[config.mk]
export PLATFORM = asap7
export DESIGN_NAME = conv_output_collector
export DESIGN_NICKNAME = d
export VERILOG_FILES = /design/src/rtl/conv_output_collector_pkg.sv /design/src/rtl/conv_planar_addr_gen.sv /design/src/rtl/conv_output_collector.sv
export SDC_FILE = /design/constraint.sdc
export NUM_CORES = 1
export LEC_CHECK = 0
export BUFFER_PORTS_ARGS = -buffer_cell BUFx2_ASAP7_75t_R
export CAP_MARGIN = 20
export CORE_ASPECT_RATIO = 2
export CORE_MARGIN = 2
export CORE_UTILIZATION = 47
export CORNER = BC
export DETAILED_ROUTE_END_ITERATION = 10
export GPL_TIMING_DRIVEN = 0
export PLACE_DENSITY = 0.73
export SETUP_SLACK_MARGIN = 5.0
export SLEW_MARGIN = 5
export SYNTH_ARGS = -nofsm -noshare
export SYNTH_HDL_FRONTEND = slang
export SYNTH_HIERARCHICAL = 1
export SYNTH_MINIMUM_KEEP_SIZE = 0
export SYNTH_SLANG_ARGS = --single-unit
[constraint.sdc]
# times in ps, capacitances in fF
create_clock -name clk -period 200 [get_ports clk]
set_clock_uncertainty 15 [all_clocks]
set_input_delay 10 -clock clk [delete_from_list [all_inputs] [get_ports clk]]
set_output_delay 10 -clock clk [all_outputs]
set_load 2 [all_outputs]
[src/rtl/conv_output_collector_pkg.sv]
// Shared types and helpers for the conv output collector: default word width,
// width helper and the collector state encoding.
package conv_output_collector_pkg;

  localparam int DEF_DATA_WIDTH = 16;

  typedef enum logic [1:0] {
    ST_IDLE    = 2'd0,
    ST_COLLECT = 2'd1,
    ST_DONE    = 2'd2
  } state_t;

  // Bits needed to hold 0..n-1, never below 1 so a one-word frame still has an address bit.
  function automatic int clog2(input int n);
    int w;
    w = 1;
    while ((1 << w) < n) w++;
    return w;
  endfunction

endpackage

[src/rtl/conv_planar_addr_gen.sv]
// Channel-planar write address generator: walks a pixel-major, channel-minor
// stream and yields ch*IMAGE_SIZE + pix using a running plane base instead of a multiply.
module conv_planar_addr_gen
  import conv_output_collector_pkg::*;
#(
  parameter int IMAGE_SIZE      = 306 * 306,
  parameter int CHANNEL_NUM_OUT = 1,
  parameter int ADDR_WIDTH      = clog2(IMAGE_SIZE * CHANNEL_NUM_OUT)
) (
  input  logic                  clk,
  input  logic                  reset,
  input  logic                  step,
  input  logic                  clear,
  output logic [ADDR_WIDTH-1:0] addr,
  output logic                  last
);

  localparam int CH_W  = clog2(CHANNEL_NUM_OUT);
  localparam int PIX_W = clog2(IMAGE_SIZE);

  localparam logic [CH_W-1:0]       CH_LAST    = CH_W'(CHANNEL_NUM_OUT - 1);
  localparam logic [PIX_W-1:0]      PIX_LAST   = PIX_W'(IMAGE_SIZE - 1);
  localparam logic [ADDR_WIDTH-1:0] PLANE_STEP = ADDR_WIDTH'(IMAGE_SIZE);

  logic [CH_W-1:0]       ch_cnt;
  logic [PIX_W-1:0]      pix_cnt;
  logic [ADDR_WIDTH-1:0] ch_base;
  logic                  ch_wrap;

  assign ch_wrap = (ch_cnt == CH_LAST);
  assign last    = ch_wrap && (pix_cnt == PIX_LAST);
  assign addr    = ch_base + ADDR_WIDTH'(pix_cnt);

  // The last word of a frame wraps every counter back to zero on its own step.
  always_ff @(posedge clk or negedge reset) begin
    if (!reset) begin
      ch_cnt  <= '0;
      pix_cnt <= '0;
      ch_base <= '0;
    end else if (clear) begin
      ch_cnt  <= '0;
      pix_cnt <= '0;
      ch_base <= '0;
    end else if (step) begin
      if (ch_wrap) begin
        ch_cnt  <= '0;
        ch_base <= '0;
        pix_cnt <= (pix_cnt == PIX_LAST) ? '0 : pix_cnt + PIX_W'(1);
      end else begin
        ch_cnt  <= ch_cnt + CH_W'(1);
        ch_base <= ch_base + PLANE_STEP;
      end
    end
  end

endmodule

[src/rtl/conv_output_collector.sv]
// Sink for the conv pipeline output stream: writes each word into a channel-planar
// buffer and holds the completed frame until the consumer acknowledges it.
module conv_output_collector
  import conv_output_collector_pkg::*;
#(
  parameter int DATA_WIDTH      = DEF_DATA_WIDTH,
  parameter int IMAGE_WIDTH     = 306,
  parameter int IMAGE_HEIGHT    = 306,
  parameter int CHANNEL_NUM_OUT = 1,
  parameter int IMAGE_SIZE      = IMAGE_WIDTH * IMAGE_HEIGHT,
  parameter int ADDR_WIDTH      = clog2(IMAGE_SIZE * CHANNEL_NUM_OUT)
) (
  input  logic                  clk,
  input  logic                  reset,
  input  logic                  valid_in,
  input  logic [DATA_WIDTH-1:0] pxl_in,
  input  logic                  frame_ack,
  output logic                  mem_wr_en,
  output logic [ADDR_WIDTH-1:0] mem_wr_addr,
  output logic [DATA_WIDTH-1:0] mem_wr_data,
  output logic                  frame_done,
  output logic                  busy,
  output logic                  overflow_err
);

  state_t                state;
  logic                  step;
  logic                  clear;
  logic                  last;
  logic [ADDR_WIDTH-1:0] addr;

  // Words are only consumed while the buffer is not being held for the consumer.
  assign step  = valid_in && (state != ST_DONE);
  assign clear = frame_ack && (state == ST_DONE);

  conv_planar_addr_gen #(
    .IMAGE_SIZE      (IMAGE_SIZE),
    .CHANNEL_NUM_OUT (CHANNEL_NUM_OUT),
    .ADDR_WIDTH      (ADDR_WIDTH)
  ) u_addr_gen (
    .clk   (clk),
    .reset (reset),
    .step  (step),
    .clear (clear),
    .addr  (addr),
    .last  (last)
  );

  // Write port and status flags are registered together so frame_done lines up with the final write.
  always_ff @(posedge clk or negedge reset) begin
    if (!reset) begin
      state        <= ST_IDLE;
      mem_wr_en    <= 1'b0;
      mem_wr_addr  <= '0;
      mem_wr_data  <= '0;
      frame_done   <= 1'b0;
      busy         <= 1'b0;
      overflow_err <= 1'b0;
    end else begin
      mem_wr_en <= 1'b0;
      case (state)
        ST_IDLE, ST_COLLECT: begin
          if (valid_in) begin
            mem_wr_en   <= 1'b1;
            mem_wr_addr <= addr;
            mem_wr_data <= pxl_in;
            if (last) begin
              state      <= ST_DONE;
              frame_done <= 1'b1;
              busy       <= 1'b0;
            end else begin
              state <= ST_COLLECT;
              busy  <= 1'b1;
            end
          end
        end
        ST_DONE: begin
          if (valid_in) overflow_err <= 1'b1;
          if (frame_ack) begin
            state      <= ST_IDLE;
            frame_done <= 1'b0;
          end
        end
        default: begin
          state      <= ST_IDLE;
          frame_done <= 1'b0;
          busy       <= 1'b0;
        end
      endcase
    end
  end

endmodule
==> results.json, run 1 <==
{
  "status": "finished, violations left",
  "violations": "hold timing, setup timing",
  "p_leak_nw": 28.9,
  "cts_tree": "built",
  "critPathRequiredTime_ps": 217,
  "min_period_over_period": 1.06,
  "fin_util": 0.709,
  "synth_cell_types": 34,
  "root_buffer": "BUFx4",
  "drv_cap": 0,
  "hpwl_um": 655,
  "synth_area_um2": 40.3,
  "ir_drop_mv": 5.74,
  "drive_gt1_frac": 0.437,
  "yosysTopAreaCellShare": 0.526,
  "clock_sinks": 56,
  "cts.htree.levels": 2,
  "io_pins": 57,
  "power_mw": 1.23,
  "initial_utilization": 0.491,
  "hold_class": "in -> async",
  "tightest_slew_ps": 173,
  "routedWlPerCell_um": 1.68,
  "cts_buffers": 5,
  "synth_top_cell_by_area": "DFFASRHQNx1",
  "slew_headroom": 0.460,
  "regArea_um2": 21.2,
  "path_max_fanout": 5,
  "setup_violations": 13,
  "fp.coreArea_um2": 82.2,
  "clk_pin_slew_ps": 23,
  "grt_max_degree": 50,
  "holdWs_ps": -4.91,
  "slew_viol_final": 0,
  "diodes": 0,
  "cp-start-kind": "register",
  "rows": 47,
  "crit_slowest_cell": "DFFASRHQNx1",
  "gp_congestion": 0.539,
  "vias": 3414,
  "ys_seq_area_frac": 0.526,
  "viasPerCell": 5.78,
  "grt_pass1_vias": 3347,
  "die_area_um2": 180,
  "setup_ws_ps": -13.0,
  "area_growth_syn_to_layout_pct": 44.6,
  "ff2ff_path_depth": 9,
  "drt-initial-drc-count": 79,
  "criticalPathCategory": "reg -> reg",
  "nets": 516,
  "crit_arrival_ps": 230,
  "slowest_delay_ps": 45,
  "ys_warn_count": 33,
  "grt_overflow": 0,
  "rsz0062_at_grt": "true",
  "die_w_um": 10.6,
  "multi_input_area_um2": 15.3,
  "fillers": 430,
  "finalWirelength_um": 994,
  "synthesis.area_per_instance_um2": 0.142,
  "port_buffers": 55,
  "hold_violations": 3,
  "synthCells": 285,
  "drt_first_pass_iters": 3,
  "track_usage": 0.0685,
  "end_kind": "register",
  "powerDensity_nw_per_um2": 21100,
  "dp.cells": 488,
  "layout.cells.non_filler": 591,
  "async_flop_share": 1.00,
  "antenna_left": 0,
  "tns_ps": -106,
  "ys_seq_elements": 56,
  "finalCriticalPeriod_ps": 213,
  "grt_pass1_wl_um": 1620,
  "insertion_delay_ps": 44,
  "max_freq_mhz": 4700,
  "synthFlopType": "DFFASRHQNx1",
  "die_h_um": 17.1,
  "path_cells": "BUFx6f -> INVx4 -> AND2x4 -> NOR2x2 -> NOR2x2 -> OR5x1 -> BUFx6f -> OAI21x1 -> AND3x2",
  "netlist_top_cells_area": "DFFASRHQNx1 (53%), AND3x1 (8.7%), INVx1 (6.4%)",
  "drc_errors": 0,
  "clk_path_buf_depth": 2
}
==> per-stage QoR <==
step / worst slack (ps) / instance area, um^2
finish: -13.0 / 58.3
global route: -19.4 / 58.3
CTS: -16.5 / 58.2
detailed placement: -27.1 / 49.6
global placement: -26.3 / 49.6
floorplan: -15.2 / 42.9
==> state kept, by name (all words and copies together), names as in the netlist <==
| register | flops |
|---|---|
| u_addr_gen/pix_cnt | 17 |
| busy | 1 |
| state | 2 |
| mem_wr_data | 16 |
| overflow_err | 1 |
| frame_done | 1 |
| mem_wr_addr | 17 |
| mem_wr_en | 1 |
==> critical path, delay by kind of cell (launching register included) <==
kind	cells	cell delay [ps]
AOI/OAI and AO/OA	1	9
buffers and inverters	3	38
DFF	1	45
and+or+nand+nor	5	92
==> cell usage after synthesis (5+ instances only) <==
master,number
BUFx3,5
AND3x1,40
BUFx2,8
OR3x1,14
AO21x2,14
OR5x1,7
DFFASRHQNx1,56
OR4x1,6
INVx1,59
OR2x2,5
OAI21x1,10
AO21x1,24
==> layout by cell type (no fill, tap or decap), types with 2 or more instances in the layout <==
cell,instances
BUFx2,137
INVx1,58
DFFASRHQNx1,56
TIEHIx1,56
AND3x1,39
AO21x1,24
BUFx3,20
AO21x2,14
OR3x1,14
OAI21x1,10
OR5x1,7
BUFx6f,6
OR4x1,6
OR2x2,5
BUFx4,5
AND2x2,4
AND3x2,4
NAND2x1,3
BUFx4f,2
NOR2x2,2
INVx3,2
AOI21x1,2
AO32x1,2
BUFx8,2
OA31x2,2
OA211x2,2
XNOR2x2,2
==> metal layers <==
layer	wire, um	track usage	vias up
M1	-	-	1301
M2	301	0.124	1843
M3	568	0.161	218
M4	71	0.0139	52
M5	53	0.0284	0
M6	0	0	0
M7	0	0	-
==> timing repair <==
item / 4_1_cts / 5_1_grt
hold buffers: 78 / 0
endpoints found under the hold margin: 92 / 0
setup buffers: 15 / 1
resized for setup: 8 / 4
gates cloned: 2 / 0
endpoints found under the setup margin: 17 / 26
pin swaps: 12 / 6
==> kinds of logic (layout without fill, tap and decap cells) <==
family	count (synthesis)	count (layout)	synth area share
flip-flops	56	56	0.526
XOR/XNOR	3	3	0.0123
buffers and inverters	77	234	0.103
other	2	56	0.00217
AND/OR/NAND/NOR	91	91	0.214
AO/OA/AOI/OAI	56	57	0.142
==> power breakdown <==
| group | internal, mW | switching, mW |
|---|---|---|
| sequential | 0.455 | 0.0554 |
| combinational | 0.252 | 0.229 |
| clock | 0.108 | 0.131 |
==> cell type report <==
class	count	share of cell area
flip-flops and latches	56	0.364
multi-input cells	151	0.263
repair buffers	149	0.193
inverters	61	0.0483
well taps	94	0.0470
tie cells	56	0.0420
plain buffers	16	0.0270
clock buffers	7	0.0148
clock inverters	1	0.00125
==> final timing paths <==
check                               start                     end  slack (ps)
worst max register to register   state[1]  u_addr_gen/pix_cnt[10]         -13
worst min register to register       busy                    busy          32
max in group asynchronous           reset   u_addr_gen/pix_cnt[0]         109
worst min-delay path                reset          mem_wr_data[7]          -5
min in group clk                pxl_in[9]          mem_wr_data[9]           7
worst max-delay path             state[1]  u_addr_gen/pix_cnt[10]         -13
Note: power is estimated with default switching activity, not from simulation.
==> run 2: changes to the inputs <==
--- a/config.mk
+++ b/config.mk
@@ -14,6 +14,7 @@
 export DETAILED_ROUTE_END_ITERATION = 10
 export GPL_TIMING_DRIVEN = 0
 export PLACE_DENSITY = 0.73
+export REMOVE_ABC_BUFFERS = 1
 export SETUP_SLACK_MARGIN = 5.0
 export SLEW_MARGIN = 5
 export SYNTH_ARGS = -nofsm -noshare
==> run 2 against run 1 <==
- worst setup slack better by 1.2 ps
- sequential cell count stayed put
- core utilization is 2.9 points lower
- sequential power is 2% higher
- the run still ends with hold timing, setup timing unresolved
- first-iteration DRC count is 27% higher
- wire length is 4.8% lower
- clock power is 3% lower
- register-to-register slack hardly changed
- via count is 3.9% lower
- fmax is 0.57% higher
- largest cell class unchanged
- critical path type unchanged
==> results.json, run 2 (synthesis gave the netlist of run 1 again) <==
{
  "drive_gt1_frac": 0.403,
  "grt_overflow": 0,
  "root_buffer": "BUFx4",
  "ff2ff_path_depth": 4,
  "final_common_cell": "BUFx2",
  "cts_buffers": 5,
  "min-delay-start": "valid_in",
  "violations": "hold timing, setup timing",
  "fillers": 434,
  "grt_pass1_wl_um": 1540,
  "crit_arrival_ps": 228,
  "reg_top3": "mem_wr_addr x17, u_addr_gen/pix_cnt x17, mem_wr_data x16",
  "path_max_fanout": 9,
  "drt_first_pass_iters": 3,
  "wl_m3_um": 536,
  "diodes": 0,
  "die_area_um2": 180,
  "criticalPathCategory": "reg -> reg",
  "layout.cells.non_filler": 563,
  "min_period_over_period": 1.06,
  "drc_errors": 0,
  "cts_tree": "built",
  "slew_headroom": 0.469,
  "slew_viol_final": 0,
  "finalCriticalPeriod_ps": 212,
  "antenna_left": 0,
  "holdWs_ps": -1.73,
  "routedWlPerCell_um": 1.68,
  "drt-initial-drc-count": 100,
  "layout_common_cells": "BUFx2 (112), INVx1 (57), DFFASRHQNx1 (56), TIEHIx1 (56), AND3x1 (39)",
  "nets": 488,
  "hold_violations": 1,
  "die_h_um": 17.1,
  "dr_wl_m4_um": 71,
  "finalWirelength_um": 946,
  "status": "finished, violations left",
  "fp.coreArea_um2": 82.2,
  "io_pins": 57,
  "setup_ws_ps": -11.8,
  "vias": 3280,
  "cp-start-kind": "register",
  "tightest_slew_ps": 170,
  "wl_m2_um": 286,
  "initial_utilization": 0.491,
  "p_leak_nw": 26.9,
  "hpwl_um": 585,
  "clk_path_buf_depth": 2,
  "port_buffers": 56,
  "power_mw": 1.21,
  "dp.cells": 473,
  "clk_pin_slew_ps": 22,
  "area_growth_syn_to_layout_pct": 38.7,
  "rsz0062_at_grt": "true",
  "hold_class": "in -> reg",
  "drv_cap": 0,
  "regArea_um2": 21.2,
  "pre_cts_ws_ps": -132,
  "powerDensity_nw_per_um2": 21600,
  "rows": 47,
  "startpoint": "u_addr_gen/pix_cnt[0]",
  "hold_depth": 2,
  "critPathRequiredTime_ps": 216,
  "clock_sinks": 56,
  "die_w_um": 10.6,
  "gp_congestion": 0.533,
  "cts.htree.levels": 2,
  "end_kind": "register",
  "track_usage": 0.0645,
  "multi_input_area_um2": 15.6,
  "viasPerCell": 5.83,
  "setup_violations": 23,
  "max_freq_mhz": 4720,
  "ir_drop_mv": 5.12,
  "r2r-start": "u_addr_gen/pix_cnt[0]",
  "insertion_delay_ps": 45,
  "grt_pass1_vias": 3188,
  "grt_max_degree": 51
}
run 2: changes by cell type in the layout (fill, tap and decap cells not counted), sizes merged:
| cell | previous run | this run |
|---|---|---|
| OR4 | 7 | 8 |
| BUF | 172 | 141 |
| NAND2 | 4 | 5 |
| OR5 | 7 | 8 |
run 2: where the power goes:
group          switching (mW)  leakage (nW)  internal (mW)
clock network           0.130         0.701          0.103
registers              0.0658          6.43          0.455
logic                   0.218          19.8          0.235
total                   0.414          26.9          0.793
run 2: path summary, 6_finish.rpt:
| check | to | slack (ps) |
|---|---|---|
| min in group asynchronous | mem_wr_addr[1] | 1 |
| worst max-delay path | u_addr_gen/pix_cnt[13] | -12 |
| worst min register to register | busy | 32 |
| worst max register to register | u_addr_gen/pix_cnt[13] | -12 |
| max in group asynchronous | u_addr_gen/pix_cnt[1] | 104 |
| worst min-delay path | overflow_err | -2 |
run 2: through the flow:
stage          TNS (ps)  area (um^2)   util
3_3_place_gp      -4878         48.1  0.585
3_5_place_dp      -4815         48.1  0.585
5_1_grt            -250         56.0  0.680
2_1_floorplan     -2883         41.3      -
6_report          -98.2         56.0  0.680
4_1_cts            -123         55.1  0.670
run 2: critical path: stages, from the launching register on:
cell	delay [ps]
DFFASRHQNx1	53
OR4x2	45
OR5x2	51
OAI21x1	12
AND3x2	21
run 2: per-layer routing:
layer | part of all wire | global-route usage
M3 | 0.57 | 0.148
M7 | 0 | 0
M2 | 0.30 | 0.121
M5 | 0.055 | 0.0295
M4 | 0.075 | 0.0101
M6 | 0 | 0
run 2: timing repair:
item | CTS | global route
hold endpoints to repair | 76 | 0
gates cloned | 4 | 0
hold buffers | 55 | 0
pin swaps | 15 | 8
setup endpoints to repair | 56 | 33
setup buffers | 13 | 10
resized for setup | 9 | 1
run 2: area by class of cell:
type                            instances  share of cell area
Sequential cell                        56               0.379
Multi-Input combinational cell        154               0.280
Timing Repair Buffer                  134               0.183
Inverter                               61              0.0498
Tap cell                               94              0.0490
Tie cell                               56              0.0438
Clock buffer                            7              0.0146
Clock inverter                          1             0.00130
